### src/rtl/bcd_chain_ctrl.sv
// bcd_chain_ctrl: command sequencer for a multi-digit BCD up/down counter.
// A prescaler divides clk into count ticks while running; carry/borrow
// ripples combinationally across all digits so every digit updates on the
// same edge. sup/inf flag the all-9s <-> all-0s wraps for one cycle.
module bcd_chain_ctrl #(
    parameter int DIGITS   = 4,
    parameter int PRESCALE = 10
) (
    input  logic                  clk,
    input  logic                  rst_n,
    input  logic                  cmd_valid,
    output logic                  cmd_ready,
    input  logic [1:0]            cmd_op,
    input  logic [4*DIGITS-1:0]   cmd_data,
    output logic [4*DIGITS-1:0]   count,
    output logic                  running,
    output logic                  dir,
    output logic                  sup,
    output logic                  inf
);
    localparam int W  = 4 * DIGITS;
    localparam int PW = (PRESCALE > 1) ? $clog2(PRESCALE) : 1;

    localparam logic [1:0] OP_STOP = 2'b00;
    localparam logic [1:0] OP_UP   = 2'b01;
    localparam logic [1:0] OP_DOWN = 2'b10;
    localparam logic [1:0] OP_LOAD = 2'b11;

    typedef enum logic [1:0] {S_IDLE, S_RUN, S_LOAD} state_t;

    state_t        state;
    logic [PW-1:0] presc;
    logic          accept;
    logic          tick;
    logic [W-1:0]  inc_val;
    logic [W-1:0]  dec_val;
    logic [W-1:0]  load_val;
    // cup[i]/cdn[i]: every digit below i is 9 (up) / 0 (down), so digit i moves
    logic [DIGITS:0] cup;
    logic [DIGITS:0] cdn;

    assign accept = cmd_valid & cmd_ready;
    assign tick   = (state == S_RUN) && (presc == PW'(PRESCALE - 1));
    assign cup[0] = 1'b1;
    assign cdn[0] = 1'b1;

    // Per-digit next values for increment, decrement and clamped load
    for (genvar g = 0; g < DIGITS; g++) begin : g_dig
        logic [3:0] d;
        logic [3:0] ld;
        assign d  = count[4*g +: 4];
        assign ld = cmd_data[4*g +: 4];
        assign cup[g+1] = cup[g] & (d == 4'd9);
        assign cdn[g+1] = cdn[g] & (d == 4'd0);
        assign inc_val[4*g +: 4]  = cup[g] ? ((d == 4'd9) ? 4'd0 : d + 4'd1) : d;
        assign dec_val[4*g +: 4]  = cdn[g] ? ((d == 4'd0) ? 4'd9 : d - 4'd1) : d;
        assign load_val[4*g +: 4] = (ld > 4'd9) ? 4'd9 : ld;
    end

    // Control FSM, prescaler and counter; an accepted command beats a tick
    always_ff @(posedge clk) begin
        if (!rst_n) begin
            state     <= S_IDLE;
            presc     <= '0;
            count     <= '0;
            dir       <= 1'b0;
            running   <= 1'b0;
            sup       <= 1'b0;
            inf       <= 1'b0;
            cmd_ready <= 1'b1;
        end else begin
            sup <= 1'b0;
            inf <= 1'b0;
            if (accept) begin
                presc <= '0;
                case (cmd_op)
                    OP_STOP: begin
                        state   <= S_IDLE;
                        running <= 1'b0;
                    end
                    OP_UP: begin
                        state   <= S_RUN;
                        running <= 1'b1;
                        dir     <= 1'b0;
                    end
                    OP_DOWN: begin
                        state   <= S_RUN;
                        running <= 1'b1;
                        dir     <= 1'b1;
                    end
                    default: begin
                        state     <= S_LOAD;
                        running   <= 1'b0;
                        cmd_ready <= 1'b0;
                        count     <= load_val;
                    end
                endcase
            end else begin
                case (state)
                    S_LOAD: begin
                        state     <= S_IDLE;
                        cmd_ready <= 1'b1;
                    end
                    S_RUN: begin
                        if (tick) begin
                            presc <= '0;
                            count <= dir ? dec_val : inc_val;
                            sup   <= ~dir & cup[DIGITS];
                            inf   <= dir & cdn[DIGITS];
                        end else begin
                            presc <= presc + PW'(1);
                        end
                    end
                    default: ;
                endcase
            end
        end
    end

endmodule
### config.mk
export PLATFORM = asap7
export DESIGN_NAME = bcd_chain_ctrl
export DESIGN_NICKNAME = d
export VERILOG_FILES = /design/src/rtl/bcd_chain_ctrl.sv
export SDC_FILE = /design/constraint.sdc
export NUM_CORES = 1
export LEC_CHECK = 0
export ABC_AREA = 1
export BUFFER_PORTS_ARGS = -buffer_cell BUFx2_ASAP7_75t_R
export CORE_UTILIZATION = 53
export CORNER = WC
export CTS_BUF_LIST = BUFx8_ASAP7_75t_R
export DETAILED_ROUTE_END_ITERATION = 12
export PLACE_DENSITY = 0.86
export SKIP_CTS_REPAIR_TIMING = 1
export SYNTH_ARGS = -nofsm -noshare
export SYNTH_HDL_FRONTEND = slang
export SYNTH_SLANG_ARGS = --single-unit
### constraint.sdc
# times in ps, capacitances in fF
create_clock -name clk -period 370 [get_ports clk]
set_input_delay 55.5 -clock clk [delete_from_list [all_inputs] [get_ports clk]]
set_output_delay 55.5 -clock clk [all_outputs]
set_load 1 [all_outputs]
; Word level (Yosys, flattened, before mapping)
; Cells that the tools add are included.
[totals]
output_inout_bits = 21
ram_bits = 0
mem_bits_ro = 0
word_cells = 105
mem_count = 0
input_bits = 21
latch_bits = 0
ff_bits = 27
[op_classes]
n_mux = 32
div_mod_pow = 0
bitwise = 13
add_sub_neg = 9
n_mul = 0
magnitude_cmp = 4
n_eq_ne = 13
n_reduce_logical = 23
shift = 0
[ops]
columns = op, n
row1 = $mux 16, 5
row2 = $mux 4, 19
row3 = $add 4x1->4 const B, 5
row4 = $eq 4x4->1 const B, 5
row5 = $gt 4x4->1 const B, 4
row6 = $logic_not 4->1, 4
row7 = $sub 4x1->4 const B, 4
row8 = $reduce_and 5->1, 3
row9 = $and 1x1->1, 9
row10 = $ne 3x1->1 const B, 3
row11 = $reduce_bool 3->1, 3
row12 = $reduce_bool 2->1, 4
row13 = $eq 2x1->1 const B, 2
row14 = $eq 2x2->1 const B, 2
row15 = $mux 1, 4
row16 = $mux 2, 2
row17 = $not 1->1, 4
row18 = $pmux 2 s2, 1
row19 = $reduce_and 2->1, 2
row20 = $reduce_or 2->1, 2
row21 = $reduce_or 4->1, 1
row22 = $reduce_and 3->1, 1
row23 = $reduce_or 3->1, 1
row24 = $logic_not 2->1, 1
row25 = other kinds (3), 3

; Longest topological paths before layout
; Gate-level depths: netlist (run 1).
[logic_depth]
ltp_word = 8
ltp_mapped = 10
mapped_depth_nobuf = 9

; Least setup slack after synthesis (run 1)
; OpenSTA, ideal clock, no wires.
[synth_timing]
kind = flip-flop to flip-flop
startpoint = register state[0]
endpoint = register count[5]
path_stages_with_launch = 10
period_less_slack_ps = 407.2
required_ps = 340.2
arrival_time_ps = 377.4
setup_slack_ps = -37.2
setup_ps = 29.8
n_path_buf = 0
cell_sequence = DFFHQNx1 INVx2 NAND2x1 NOR2x2 NAND2x1 OAI21x1 NAND2x2 NOR2x2 NOR2x1 NOR2x2
[synth_between]
elab_chain_len = 4
word_cells_on_any_way = 5
classes_between = 1 x eq/ne / 4 x reduce/logical
[synth_lines]
columns = item, line_no
row1 = from (decl), 31  ; state_t state;
row2 = from (signal assigned), 63  ; state <= S_IDLE;
row3 = from (signal assigned), 78  ; state <= S_IDLE;
row4 = from (signal assigned), 82  ; state <= S_RUN;
row5 = $eq 2x1->1 (*), "43, 99"
row6 = $logic_and 1x1->1, 43  ; assign tick = (state == S_RUN) && (presc == PW'(PRESCALE - 1));
row7 = $reduce_bool 2->1 (no source line), -
row8 = $reduce_and 5->1 (no source line) (*), -
row9 = to (signal assigned), 95  ; count <= load_val;
row10 = to (signal assigned), 107  ; count <= dir ? dec_val : inc_val;
row11 = to (decl), 15  ; output logic [4*DIGITS-1:0] count,
; Every way passes the cells marked *; elsewhere a longest branch is shown, timed or not.
; A chain may end at the register's enable or synchronous reset.

; Final worst setup path (run 1)
[layout_timing]
startpoint = register cmd_ready
endpoint = register count[5]
[layout_between]
elab_chain_len = 3
word_cells_on_any_way = 8
classes_between = 2 x eq/ne / 1 x mux / 1 x bitwise / 4 x reduce/logical
[layout_lines]
columns = item, line_no
row1 = from (decl), 12  ; output logic cmd_ready,
row2 = from (signal assigned), 70  ; cmd_ready <= 1'b1;
row3 = from (signal assigned), 94  ; cmd_ready <= 1'b0;
row4 = from (signal assigned), 102  ; cmd_ready <= 1'b1;
row5 = $and 1x1->1 (*), 42  ; assign accept = cmd_valid & cmd_ready;
row6 = $ne 3x1->1 (no source line) (tied with other cells), -
row7 = $reduce_and 5->1 (no source line), -
; Marked as above.

==> results of run 1 <==
## worst min path at each step
stage,endpoint,slack (ps),cells after the start
final,count[1],31,3
after global routing,count[1],30,3
after CTS,count[1],30,3
after detailed placement,running,99,2
after global placement,running,98,2
after floorplan,count[1],71,2
## cell usage in the layout (no fill, tap or decap), types with 2 or more instances in the layout
cell type,count
BUFx2,98
NAND2x1,40
NOR2x1,35
INVx1,34
DFFHQNx1,27
OAI21x1,26
AOI21x1,22
AO21x1,19
INVx2,11
AND3x1,11
NOR2x2,9
AND2x2,9
OR3x1,9
BUFx6f,9
NAND2x2,7
OA21x2,6
XOR2x2,5
OR2x2,4
NAND3x2,3
NAND3x1,3
BUFx8,3
BUFx3,3
AND5x1,2
## layout make-up
type	count	area share (%)
multi-input combinational	220	52.4
timing repair buffer	111	19.7
sequential	27	17.6
inverter	47	5.21
tap	58	3.78
clock buffer	3	1.17
clock inverter	1	0.130
## routing by layer
layer  track usage (%)  routed length (microns)
M2                18.3                      248
M3                19.4                      379
M4                2.47                       67
M5                2.06                       18
M6                   0                        0
M7                   0                        0
## where the power goes
| group | switching (mW) | internal [mW] | total [mW] | leakage, nW |
|---|---|---|---|---|
| logic | 0.0306 | 0.0256 | 0.0568 | 535 |
| clock network | 0.0221 | 0.0223 | 0.0444 | 10.6 |
| registers | 0.00181 | 0.0708 | 0.0727 | 70.2 |
| total | 0.0546 | 0.119 | 0.174 | 616 |
## worst min-delay path: stages
cell and delay (ps):
BUFx2 27, AOI221x1 23, AOI21x1 14
## stage by stage
stage / setup slack [ps] / instances
after floorplan: -35.2 / 302
after global placement: -12.1 / 455
after detailed placement: -23.9 / 455
after CTS: -29.4 / 459
after global routing: -22.0 / 467
final: -6.94 / 467
## state kept, by name (all words and copies together), names as in the netlist
signal	cells
state	2
inf	1
sup	1
dir	1
running	1
count	16
cmd_ready	1
presc	4
## logic make-up after synthesis
logic type	share of synthesized area, %
DFF	23.3
and+or+nand+nor	39.1
xor gates and xnor gates	2.85
buffers and inverters	8.82
AOI/OAI and AO/OA	25.9
==> flow_summary.toml, run 1 <==
[timing]
tightest_slew_ps = 129
period_share_pct = 102
clock_skew_ps = 3.88
worst_slack_ps = -6.94
finalSetupTns_ps = -44.8
whs_ps = 31.3
fmax_mhz = 2650
finalMaxSlewViolations = 0
setup_viol = 12
rsz0062_at_grt = "true"
slew_headroom_pct = 59.8
hold_viol_final = 0
fin_crit_ps = 377

[clock_network]
cts_sinks = 27
cts_tree = "built"
htree_num_levels = 1
clockRootBuffer = "BUFx8"
clkLatencyLatePin_ps = 67
path_clk_slew_ps = 28
cts.path.max_buffers = 2
cts_made_buffers = 3

[yosys]
async_reset_ff_share_pct = 0
synth_top_area_share_pct = 23.3
syn-num-nets = 323
dominantRegCellSynth = "DFFHQNx1"
synth_seq_cells = 27
ys_top_cells_by_count = "NAND2x1, INVx1, NOR2x1, DFFHQNx1, OAI21x1"
ys_top_cells_by_area = "DFFHQNx1, NAND2x1, NOR2x1"
ys_seq_area_share_pct = 23.3
yosys_warnings = 1
synthesis.area_sq_um = 33.7
syn_inst = 302
synth_most_common_cell = "NAND2x1"
synth.avg_cell_area_sq_um = 0.112
yosys.area.top_type = "DFFHQNx1"
yosysUniqueCellTypes = 35

[setup_path]
cp.arrival_ps = 427
cp.required_ps = 420
startpoint_type = "register"
rr_startpoint = "cmd_ready"
cp_slowest_stage_delay_ps = 96
reg2reg_slack_ps = -7
endpoint = "count[5]"
critical_path.max_fanout = 4
crit_type = "reg -> reg"
r2r-end = "count[5]"
end_kind = "register"
startpoint = "cmd_ready"
reg2reg_depth = 10
crit_family = "simple AND/OR/NAND/NOR gates"
cp_slowest_cell = "DFFHQNx1"
crit_buf_inv = 3
cp.depth = 10
path_cells = "BUFx3 -> INVx4 -> NAND2x2 -> NAND2x2 -> NOR2x2 -> INVx2 -> NAND2x2 -> NOR2x2 -> NOR2x1 -> NOR2x2"

[route]
wl_per_cell_microns = 1.53
drtAntennaViolNets = 0
drc = 0
drtIter0Drc = 28
vias = 2859
wirelength_microns = 713
viasPerCell = 6.12
detail_route.first_pass.iterations = 3

[final_layout]
multi_input_area_sq_um = 23.4
seqCellArea_sq_um = 7.87
fin_util_pct = 72.0
insertedDiodeCount = 0
filler_cell_count = 334
postLayoutCellArea_sq_um = 44.8
area_delta_synth_final_pct = 32.7
finalNetCount = 431
drive_gt1_share_pct = 42.3

[floorplanning]
core-area_sq_um = 62.2
die_w_microns = 9.98
num_io_pins = 42
start_util_pct = 54.3
die_h_microns = 9.98
rows = 29
die_area_sq_um = 99.6

[power_and_ir_drop]
peakVddDrop_v = 0.00152
p_total_mw = 0.174
p_per_area_nw_per_um2 = 3880
power.leakage_nw = 616

[grt]
grt_pass1_wl_microns = 1140
grt_pass1_vias = 2723
track_usage_pct = 8.79
grt_overflow = 0
grt_max_degree = 16

[worst_hold_path]
hold_start = "cmd_data[1]"
min_path_type = "in -> reg"

[run]
cap_violations = 0

[outcome]
outcome = "finished with violations"
violations = "negative setup slack"

[placed_design]
place_area_sq_um = 42.5
hpwl_microns = 585
numPortBuffers = 41
gp_congestion = 0.558
No activity file was read; power rests on OpenSTA's default activity.
==> run 2, diff against run 1 <==
SETUP_SLACK_MARGIN = 15.0   (was unset)
==> run 2 against run 1 <==
  * The flow still finishes with violations (negative setup slack)
  * Global-route usage is the same
  * Clock skew fell by 0.23 ps
  * Clock power increased by 0.9%
==> flow_summary.toml, run 2 (same netlist as run 1, synthesis figures left out) <==
[floorplanning]
core-area_sq_um = 62.2
num_io_pins = 42
die_w_microns = 9.98
die_h_microns = 9.98
rows = 29
die_area_sq_um = 99.6
start_util_pct = 54.3

[route]
drc = 0
detail_route.first_pass.iterations = 3
wl_per_cell_microns = 1.54
wl_m4_microns = 64
viasPerCell = 6.08
drtAntennaViolNets = 0
wirelength_microns = 719
vias = 2840
drtIter0Drc = 40
dr_wl_m3_microns = 379
drt-m2-wl_microns = 256

[timing]
finalSetupTns_ps = -71.1
fmax_mhz = 2630
rsz0062_at_grt = "true"
tightest_slew_ps = 127
finalMaxSlewViolations = 0
worst_slack_ps = -9.55
fin_crit_ps = 380
hold_viol_final = 0
clock_skew_ps = 3.66
whs_ps = 29.6
period_share_pct = 103
setup_viol = 12
slew_headroom_pct = 60.3

[placed_design]
gp_congestion = 0.558
dp.cells = 455
place_area_sq_um = 42.5
hpwl_microns = 585
dp_slack_ps = -23.9
numPortBuffers = 41

[clock_network]
htree_num_levels = 1
cts_made_buffers = 3
path_clk_slew_ps = 28
cts_tree = "built"
cts.path.max_buffers = 2
clockRootBuffer = "BUFx8"
cts_sinks = 27
clkLatencyLatePin_ps = 67

[final_layout]
final_common_cell = "BUFx2"
regMostFlops = "count"
finalNetCount = 431
postLayoutCellArea_sq_um = 45.0
seqCellArea_sq_um = 7.87
instances_no_fill = 467
largest_reg_flops = 16
final_cell_mix = "BUFx2, NAND2x1, INVx1, NOR2x1, DFFHQNx1"
reg_top3 = "count (16), presc (4), state (2)"
filler_cell_count = 327
fin_util_pct = 72.4
area_delta_synth_final_pct = 33.4
insertedDiodeCount = 0
drive_gt1_share_pct = 42.5
multi_input_area_sq_um = 23.5

[worst_hold_path]
min_path_type = "in -> reg"

[setup_path]
cp.arrival_ps = 430
cp.required_ps = 420
startpoint_type = "register"
critical_path.max_fanout = 4
end_kind = "register"
crit_type = "reg -> reg"

[power_and_ir_drop]
p_per_area_nw_per_um2 = 3890
peakVddDrop_v = 0.00152
power.leakage_nw = 623
p_total_mw = 0.175

[grt]
track_usage_pct = 8.79
grt_overflow = 0
grt_pass1_vias = 2723
grt_max_degree = 16
grt_pass1_wl_microns = 1140

[outcome]
outcome = "finished with violations"
violations = "negative setup slack"

[run]
cap_violations = 0
[run 2: changes by cell type in the layout (fill, tap and decap cells not counted)]
cell,change
NOR2x2,+1
BUFx4f,-1
BUFx2,-3
BUFx6f,+3
NOR2x1,-1
BUFx3,+1
[run 2: layer usage]
layer	track usage, %	part of all wire, %	vias up
M1	-	-	1186
M6	0	0	0
M3	19.4	53	159
M5	2.06	2.5	0
M4	2.47	8.9	23
M2	18.3	36	1472
M7	0	0	-
[run 2: final timing paths]
check                    from  endpoint  slack [ps]  depth (start not counted)
hold / removal    cmd_data[1]  count[1]          30                          3
hold reg to reg       running   running         101                          2
setup reg to reg    cmd_ready  count[5]         -10                         10
setup / recovery    cmd_ready  count[5]         -10                         10
[run 2: worst max-delay path: stages (launching register included)]
cell and delay [ps]:
DFFHQNx1 97, BUFx3 44, INVx4 14, NAND2x2 22
NAND2x2 30, NOR2x2 23, INVx2 21, NAND2x2 26
NOR2x2 37, NOR2x1 31, NOR2x2 16
[run 2: power by group]
group	switching, mW	total [mW]	internal (mW)
combinational	0.0308	0.0575	0.0261
sequential	0.00181	0.0727	0.0708
clock	0.0225	0.0448	0.0223
[run 2: final cells by class]
class | count | share of cell area [%]
Multi-Input combinational cell | 220 | 52.2
Sequential cell | 27 | 17.5
Clock inverter | 1 | 0.130
Tap cell | 58 | 3.76
Timing Repair Buffer | 111 | 20.1
Clock buffer | 3 | 1.17
Inverter | 47 | 5.18
